File: src/rtl/sys_defs.sv
// sys_defs: shared fetch types and defaults for the fetch PC generator and its queue.
package sys_defs;
  localparam int FQ_DEPTH_DEF = 4;
  localparam int GH_DEF = 8;
  // Widest history the queue entry can carry; narrower GH is zero-extended.
  localparam int GH_MAX = 32;
  typedef struct packed {
    logic [31:0]       pc;
    logic [31:0]       inst;
    logic              pred_taken;
    logic [31:0]       pred_target;
    logic [GH_MAX-1:0] ghr;
    logic              filled;
  } fetch_entry_t;
  function automatic logic [31:0] word_align(input logic [31:0] a);
    return a & ~32'h3;
  endfunction
endpackage

File: src/rtl/fetch_queue.sv
// fetch_queue: circular fetch queue; entries are allocated at issue and filled in order as
// instruction words return, so decode only sees the head once its word has arrived.
module fetch_queue import sys_defs::*; #(
  parameter int DEPTH = FQ_DEPTH_DEF,
  localparam int PW = $clog2(DEPTH),
  localparam int CW = PW + 1
) (
  input  logic         clock,
  input  logic         reset_n,
  input  logic         flush_i,
  input  logic         push_i,
  input  fetch_entry_t push_entry_i,
  input  logic         fill_i,
  input  logic [31:0]  fill_inst_i,
  input  logic         pop_i,
  output logic [CW-1:0] count_o,
  output fetch_entry_t head_o
);
  fetch_entry_t mem_q [DEPTH];
  logic [PW-1:0] head_q, tail_q, fill_q;
  logic [CW-1:0] count_q;
  assign count_o = count_q;
  assign head_o = mem_q[head_q];
  // Fill always targets an allocated, unfilled entry, so it never collides with push or pop.
  always_ff @(posedge clock or negedge reset_n) begin
    if (!reset_n) begin
      head_q <= '0;
      tail_q <= '0;
      fill_q <= '0;
      count_q <= '0;
      for (int i = 0; i < DEPTH; i++) mem_q[i] <= '0;
    end else if (flush_i) begin
      head_q <= '0;
      tail_q <= '0;
      fill_q <= '0;
      count_q <= '0;
      for (int i = 0; i < DEPTH; i++) mem_q[i].filled <= 1'b0;
    end else begin
      if (push_i) begin
        mem_q[tail_q] <= push_entry_i;
        tail_q <= tail_q + PW'(1);
      end
      if (fill_i) begin
        mem_q[fill_q].inst <= fill_inst_i;
        mem_q[fill_q].filled <= 1'b1;
        fill_q <= fill_q + PW'(1);
      end
      if (pop_i) head_q <= head_q + PW'(1);
      count_q <= count_q + CW'(push_i) - CW'(pop_i);
    end
  end
endmodule

File: src/rtl/fetch_pc_gen.sv
// fetch_pc_gen: next-PC generation, fetch issue with predictor consult, and discard of
// responses still in flight when the retire stage redirects.
module fetch_pc_gen import sys_defs::*; #(
  parameter logic [31:0] RESET_PC = 32'h0000_0000,
  parameter int FQ_DEPTH = FQ_DEPTH_DEF,
  parameter int GH = GH_DEF
) (
  input  logic          clock,
  input  logic          reset_n,
  output logic          imem_req_valid_o,
  output logic [31:0]   imem_req_addr_o,
  input  logic          imem_req_ready_i,
  input  logic          imem_resp_valid_i,
  input  logic [31:0]   imem_resp_data_i,
  output logic          predict_req_valid_o,
  output logic [31:0]   predict_req_pc_o,
  output logic          predict_req_used_o,
  input  logic          predict_taken_i,
  input  logic [31:0]   predict_target_i,
  input  logic [GH-1:0] predict_ghr_snapshot_i,
  input  logic          redirect_valid_i,
  input  logic [31:0]   redirect_pc_i,
  output logic          decode_valid_o,
  input  logic          decode_ready_i,
  output logic [31:0]   decode_pc_o,
  output logic [31:0]   decode_inst_o,
  output logic          decode_pred_taken_o,
  output logic [31:0]   decode_pred_target_o,
  output logic [GH-1:0] decode_ghr_o
);
  localparam int CW = $clog2(FQ_DEPTH) + 1;
  logic [31:0] pc_q, pc_d;
  logic [CW-1:0] out_q, out_d, drop_q, drop_d, count;
  logic taken, fire, resp, fill, dv;
  fetch_entry_t head, push_entry;
  // A zero target is a BTB miss, so a taken prediction without a target falls through.
  always_comb begin
    taken = predict_taken_i && predict_target_i != '0;
    imem_req_valid_o = reset_n && !redirect_valid_i && out_q < CW'(FQ_DEPTH) && count < CW'(FQ_DEPTH);
    fire = imem_req_valid_o && imem_req_ready_i;
    resp = imem_resp_valid_i && out_q != '0;
    fill = resp && !redirect_valid_i && drop_q == '0;
    out_d = out_q + CW'(fire) - CW'(resp);
    drop_d = redirect_valid_i ? out_q - CW'(resp) : drop_q - CW'(resp && drop_q != '0);
    pc_d = redirect_valid_i ? word_align(redirect_pc_i) :
           !fire ? pc_q :
           taken ? word_align(predict_target_i) : pc_q + 32'd4;
    push_entry = '{pc: pc_q, inst: '0, pred_taken: taken, pred_target: predict_target_i,
                   ghr: GH_MAX'(predict_ghr_snapshot_i), filled: 1'b0};
    dv = count != '0 && head.filled;
  end
  always_ff @(posedge clock or negedge reset_n) begin
    if (!reset_n) begin
      pc_q <= RESET_PC;
      out_q <= '0;
      drop_q <= '0;
    end else begin
      pc_q <= pc_d;
      out_q <= out_d;
      drop_q <= drop_d;
    end
  end
  fetch_queue #(.DEPTH(FQ_DEPTH)) u_fq (
    .clock        (clock),
    .reset_n      (reset_n),
    .flush_i      (redirect_valid_i),
    .push_i       (fire),
    .push_entry_i (push_entry),
    .fill_i       (fill),
    .fill_inst_i  (imem_resp_data_i),
    .pop_i        (dv && decode_ready_i),
    .count_o      (count),
    .head_o       (head)
  );
  assign imem_req_addr_o = pc_q;
  assign predict_req_valid_o = imem_req_valid_o;
  assign predict_req_pc_o = pc_q;
  assign predict_req_used_o = fire;
  assign decode_valid_o = dv;
  assign decode_pc_o = dv ? head.pc : '0;
  assign decode_inst_o = dv ? head.inst : '0;
  assign decode_pred_taken_o = dv && head.pred_taken;
  assign decode_pred_target_o = dv ? head.pred_target : '0;
  assign decode_ghr_o = dv ? GH'(head.ghr) : '0;
endmodule

File: config.mk
export PLATFORM = ihp-sg13g2
export DESIGN_NAME = fetch_pc_gen
export DESIGN_NICKNAME = d
export VERILOG_FILES = /design/src/rtl/sys_defs.sv /design/src/rtl/fetch_queue.sv /design/src/rtl/fetch_pc_gen.sv
export SDC_FILE = /design/constraint.sdc
export NUM_CORES = 1
export LEC_CHECK = 0
export ABC_AREA = 0
export BUFFER_PORTS_ARGS = -buffer_cell sg13g2_buf_2
export CORE_UTILIZATION = 59
export CTS_CLUSTER_SIZE = 4
export DETAILED_ROUTE_END_ITERATION = 7
export PLACE_DENSITY = 0.87
export RECOVER_POWER = 100
export REMOVE_ABC_BUFFERS = 1
export SYNTH_ARGS = -nofsm -noshare
export SYNTH_HDL_FRONTEND = slang
export SYNTH_SLANG_ARGS = --single-unit
File: constraint.sdc
create_clock -name clock -period 1.7 [get_ports clock]
set_input_delay 0.085 -clock clock [delete_from_list [all_inputs] [get_ports clock]]
set_output_delay 0.085 -clock clock [all_outputs]
set_load 0.005 [all_outputs]
==> impl_metrics.py, run 1 <==
metrics = {
    "floorplanning": {
        "dieHeight_um": 301.7,
        "core_area_um2": 70490,
        "taps": 0,
        "die_x_um": 301.7,
        "num_rows": 70,
        "io_pins": 284,
        "dieArea_um2": 91030,
        "initial_core_util_pct": 59.54,
    },
    "route": {
        "wl_metal2_um": 57870,
        "wl_per_cell_um": 44.36,
        "drt_first_iter_violations": 2202,
        "detail-route-antenna-nets": 0,
        "avgViaCountPerCell": 7.774,
        "wl_metal4_um": 13210,
        "first_pass_iters": 5,
        "drt_wl_total_um": 115200,
        "vias": 20190,
        "drc": 0,
        "wl_metal3_um": 43800,
    },
    "worst_setup_path": {
        "critPathCaptureType": "register",
        "arrival_ns": 2.15,
        "critPathSlowestCell": "dlygate4sd3_1",
        "path_cells": "dlygate4sd3_1, buf_2, nor4_2, and4_1, a21o_2, buf_2, mux2_1, a221oi_1, dlygate4sd3_1",
        "critical_path_required_ns": 2.06,
        "critPathKind": "in2reg",
        "cpPeakStageDelay_ns": 0.42,
        "worst-path-buf-inv": 4,
        "path_delay_family": "buffers and inverters",
        "critPathLaunchType": "input port",
        "crit_fanout": 6,
    },
    "min_path": {
        "min_path_type": "in2reg",
    },
    "pwr": {
        "vdd_drop_max_mv": 12.34,
        "p_per_area_nw_per_um2": 718.8,
        "p_leak_nw": 1664,
        "p_total_mw": 38.72,
    },
    "clock_tree": {
        "clockBufferDepth": 4,
        "cts_sinks": 461,
        "cts_tree": "built",
        "clk_latency_ns": 0.49,
        "path_clk_slew_ns": 0.02,
        "cts_buffers": 165,
        "root_buffer": "buf_8",
        "h-tree-depth": 5,
    },
    "finish": {
        "final_area_um2": 53880,
        "drive_above_1_share_pct": 20.72,
        "mostFrequentLayoutCells": "458 x dfrbpq_1, 302 x buf_1, 262 x buf_2, 253 x o21ai_1, 224 x mux2_1",
        "area_delta_synth_final_pct": 28.37,
        "final_common_cell": "dfrbpq_1",
        "fin_nets": 2696,
        "diodes": 0,
        "final_util_pct": 76.43,
    },
    "outcome": {
        "violations": "fanout limit, setup timing",
        "outcome": "finished, violations left",
    },
    "timing": {
        "maxSlewViolCount": 0,
        "finalWorstSetupSlack_ns": -0.08949,
        "final-hold-violation-count": 0,
        "fin_crit_sh_pct": 105.3,
        "slew_headroom_pct": 86.28,
        "finalSetupViolCount": 6,
        "skew_ns": 0.01884,
        "tns_ns": -0.09268,
        "worst_pin_slew_ns": 0.3439,
        "fanout_violations": 1,
        "period_minus_slack_ns": 1.789,
        "hold_ws_ns": 0.03075,
        "rsz0062_at_grt": "true",
        "max_freq_ghz": 0.5588,
    },
    "synthesis": {
        "synthFlopType": "dfrbpq_1",
        "syn_area_per_cell_um2": 21.73,
        "ys_seq_area_share_pct": 53.81,
        "ys_ff_latch": 461,
        "synth_comb_area_leader": "multiplexers",
        "synth_compound_area_share_pct": 6.916,
        "muxShareOfSynthArea_pct": 19.13,
        "synthCells": 1931,
        "netlist_area_um2": 41970,
        "synth_cell_types": 39,
        "synthSimpleGateAreaFrac_pct": 10.46,
        "synth-xor-area-share_pct": 1.003,
        "ys_warn_count": 1,
    },
    "run": {
        "maxCapViolCount": 0,
    },
    "global_routing": {
        "grt_max_degree": 17,
        "antenna_found_initial": 1,
        "grt_pass1_wl_um": 161800,
        "grt_pass1_vias": 19490,
        "grt.overflow.total": 0,
        "grt_usage_pct": 15.43,
    },
    "place": {
        "dpl_cell_area_um2": 44090,
        "hpwl_um": 67750,
        "port_buffers": 275,
        "gp_congestion": 0.5329,
    },
}
==> synthesized netlist by cell type, drive strengths merged (5+ instances only) <==
master	n	area share, %
a21oi	13	0.28
xnor2	20	0.69
nand3	150	3.2
nor3	23	0.51
and4	6	0.21
o21ai	253	5.5
dfrbpq	461	54
nor2	31	0.54
a21o	10	0.30
xor2	9	0.31
nor4	20	0.65
and2	111	2.4
mux4	104	9.4
nor2b	16	0.35
mux2	224	9.7
nand4	10	0.26
a22oi	12	0.31
inv	65	0.86
a221oi	16	0.55
nand2	101	1.8
buf	256	7.8
nand2b	5	0.12
==> kinds of logic after synthesis <==
logic type             count (synthesis)
flip-flops                           461
AO/OA/AOI/OAI                        304
multiplexers                         328
AND/OR/NAND/NOR                      487
buffers and inverters                321
other                                  1
XOR/XNOR                              29
==> metrics by stage <==
step	cells	setup slack, ns
4_1_cts	2597	0.002366
3_5_place_dp	2304	0.01400
5_1_grt	2597	-0.06737
3_3_place_gp	2304	0.08428
2_1_floorplan	1680	-4.273
6_report	2597	-0.08949
==> repair_timing <==
| item | 4_1_cts | 5_1_grt |
|---|---|---|
| setup endpoints to repair | 105 | 100 |
| pin swaps | 1 | 4 |
| hold buffers | 108 | 0 |
| resized for setup | 63 | 64 |
| hold endpoints to repair | 336 | 0 |
| setup buffers | 7 | 1 |
==> path summary, 6_finish.rpt <==
check | start | endpoint | slack [ns] | cells past startpoint
max | predict_target_i[17] | imem_req_addr_o[8] | -0.09 | 9
min | redirect_valid_i | u_fq.tail_q[0] | 0.03 | 3
max reg2reg | imem_req_addr_o[6] | imem_req_addr_o[8] | 0.02 | 6
min reg2reg | u_fq.mem_q[172] | u_fq.mem_q[172] | 0.28 | 2
max in group asynchronous | reset_n | u_fq.mem_q[365] | 0 | 7
min in group asynchronous | reset_n | u_fq.mem_q[186] | 0.30 | 2
==> worst reg2reg max path, stage by stage, from the launching register on <==
cell	delay [ns]
dfrbpq_1	0.32
buf_2	0.23
nand3_1	0.13
xor2_1	0.13
mux2_1	0.17
a221oi_1	0.16
dlygate4sd3_1	0.42
==> report_power, final <==
part           switching, mW  internal, mW
Combinational           1.38          1.44
Clock                   5.09          13.7
Sequential             0.641          16.5
Total                   7.11          31.6
==> sequential cells by signal, indices dropped and copies added, names as in the netlist <==
name	cells
u_fq.head_q	2
u_fq.mem_q	416
imem_req_addr_o	30
u_fq.count_o	3
u_fq.fill_q	2
u_fq.tail_q	2
out_q	3
drop_q	3
==> cell type report <==
class | instances | area (um2)
sequential | 461 | 22590
fill | 2251 | 16610
multi-input combinational | 1148 | 15840
timing repair buffer | 738 | 7720
clock buffer | 177 | 7310
inverter | 65 | 361.1
tie | 6 | 43.55
clock inverter | 2 | 12.70
==> per-layer routing <==
layer   global-route usage (%)  part of all wire, %  vias up
Metal1                       -                    -     8636
Metal2                   40.53                   50     9865
Metal3                   21.19                   38     1634
Metal4                   2.143                   11       55
Metal5                       0                 0.28        -
No activity file was read; power rests on OpenSTA's default activity.
==> run 2, diff against run 1 <==
- CORE_MARGIN: unset -> 30
- CTS_BUF_LIST: unset -> sg13g2_buf_16
==> run 2 against run 1 <==
Against the previous run:
- the run ends with fanout limit unresolved
- first-iteration DRC count shrank 0.18%
- worst setup slack gained 0.090 ns
- sequential power is essentially flat
- register-to-register slack gained 0.05 ns
- critical endpoint is now decode_pred_target_o[19]
==> impl_metrics.py, run 2 (synthesis gave the netlist of run 1 again) <==
metrics = {
    "run": {
        "maxCapViolCount": 0,
    },
    "global_routing": {
        "antenna_found_initial": 0,
        "grt_max_degree": 17,
        "grt_usage_pct": 14.24,
        "grt_pass1_vias": 19680,
        "grt_pass1_wl_um": 172600,
        "grt.overflow.total": 0,
    },
    "route": {
        "avgViaCountPerCell": 7.834,
        "drt_wl_total_um": 122400,
        "drc": 0,
        "wl_per_cell_um": 47.24,
        "first_pass_iters": 5,
        "vias": 20290,
        "detail-route-antenna-nets": 0,
        "drt_first_iter_violations": 2198,
    },
    "pwr": {
        "p_per_area_nw_per_um2": 750.0,
        "switching_share_pct": 18.44,
        "p_total_mw": 40.45,
        "pwr-share-seq_pct": 42.5,
        "p_leak_nw": 1654,
        "vdd_drop_max_mv": 17.55,
        "power.switching_mw": 7.458,
        "p_clk_share_pct": 50.6,
        "internal_power_mw": 32.99,
        "comb_power_share_pct": 7.0,
    },
    "min_path": {
        "min_path_type": "in2reg",
        "min_to": "imem_req_addr_o[30]",
        "min_path_cells": 4,
        "hold_path.startpoint": "redirect_pc_i[30]",
    },
    "timing": {
        "fin_crit_sh_pct": 100.0,
        "tns_ns": 0,
        "period_minus_slack_ns": 1.700,
        "hold_ws_ns": 0.06008,
        "max_freq_ghz": 0.5883,
        "maxSlewViolCount": 0,
        "rsz0062_at_grt": "true",
        "finalSetupViolCount": 0,
        "final-hold-violation-count": 0,
        "worst_pin_slew_ns": 0.3453,
        "slew_headroom_pct": 86.23,
        "fanout_violations": 1,
        "skew_ns": 0.01786,
    },
    "place": {
        "hpwl_um": 71840,
        "port_buffers": 275,
        "dp_cells": 2313,
        "gp_congestion": 0.5812,
    },
    "floorplanning": {
        "dieArea_um2": 106700,
        "dieHeight_um": 326.7,
        "taps": 0,
        "io_pins": 284,
        "num_rows": 70,
        "initial_core_util_pct": 59.54,
        "die_x_um": 326.7,
        "core_area_um2": 70490,
    },
    "worst_setup_path": {
        "critical_path_required_ns": 1.62,
        "timing.rr.end": "imem_req_addr_o[31]",
        "arrival_ns": 1.61,
        "critPathKind": "reg2out",
        "r2r_start": "imem_req_addr_o[12]",
        "r2r_slack_ns": 0.07,
        "crit_fanout": 7,
        "critPathLaunchType": "register",
        "critPathCaptureType": "output port",
        "r2r_cells": 6,
    },
    "clock_tree": {
        "clk_latency_ns": 0.39,
        "clockBufferDepth": 4,
        "path_clk_slew_ns": 0.02,
        "cts_tree": "built",
        "cts_sinks": 461,
        "root_buffer": "buf_16",
        "h-tree-depth": 5,
        "cts_buffers": 165,
    },
    "finish": {
        "final_common_cell": "dfrbpq_1",
        "top_register": "u_fq.mem_q",
        "stdcell_count": 2590,
        "fin_nets": 2689,
        "area_delta_synth_final_pct": 28.52,
        "largest_reg_flops": 416,
        "fill_cells": 2282,
        "drive_above_1_share_pct": 19.42,
        "mostFrequentLayoutCells": "459 x dfrbpq_1, 329 x buf_1, 253 x o21ai_1, 253 x buf_2, 224 x mux2_1",
        "diodes": 0,
    },
    "outcome": {
        "outcome": "finished, violations left",
        "violations": "fanout limit",
    },
}
run 2: cell count changes in the layout (fill, tap and decap cells not counted), moves of 2 or more:
cell and delta:
buf_2 -9, buf_8 -47, dlygate4sd3_1 -13, and4_1 +2, and2_1 +5, buf_4 +8
and4_2 -2, buf_16 +27, nor4_2 -6, buf_1 +27, and2_2 -5, nor4_1 +6
run 2: power groups by stage:
stage                     clock network (mW)  registers, mW  logic, mW
after floorplan                            0           17.0       1.50
after global placement                     0           17.0       2.31
after detailed placement                   0           17.1       2.41
after CTS                               20.2           17.1       2.69
after global routing                    20.9           17.3       2.97
final                                   20.5           17.2       2.81
run 2: how the worst max path moves through the flow:
stage,startpoint,end,slack (ns),depth (start not counted)
final,u_fq.head_q[0],decode_pred_target_o[19],0.00004,5
after global routing,u_fq.head_q[0],decode_pred_target_o[19],-0.07,5
after CTS,u_fq.head_q[1],decode_pc_o[19],0.003,6
after detailed placement,out_q[2],imem_req_addr_o[9],0.09,8
after global placement,predict_target_i[2],imem_req_addr_o[28],0.13,9
after floorplan,u_fq.head_q[0],u_fq.count_o[1],-4.27,5
run 2: through the flow:
stage               instance area (um2)  setup slack, ns  util (%)
floorplan                         38730           -4.273         -
global placement                  44110           0.1308     62.58
detailed placement                44120          0.08648     62.59
CTS                               53920         0.003344     76.50
global route                      53930         -0.06505     76.51
finish                            53930       0.00004152     76.51
run 2: worst max-delay path, stage by stage (launching register included):
cell and delay [ns]:
dfrbpq_2 0.22, buf_2 0.20, buf_2 0.28, mux4_1 0.36, and2_1 0.11, buf_2 0.08
run 2: routing by layer:
layer	global-route usage (%)	vias to the layer above	wire length [um]
Metal5	0	-	239
Metal2	37.59	10080	61090
Metal1	-	8614	-
Metal4	2.169	39	13740
Metal3	19.33	1560	47290
run 2: layout make-up:
cell class                 instances  area, um2  share of cell area (%)
timing repair buffer             731       7136                   13.23
inverter                          65      361.1                  0.6694
sequential                       461      22590                   41.88
clock inverter                     2      12.70                 0.02355
clock buffer                     177       8029                   14.89
tie                                6      43.55                 0.08074
multi-input combinational       1148      15770                   29.23
run 2: timing repair:
action	CTS	global route
hold buffers	95	0
setup buffers	2	1
pin swaps	1	0
endpoints found under the hold margin	291	0
resized for setup	53	27
setup endpoints to repair	100	71
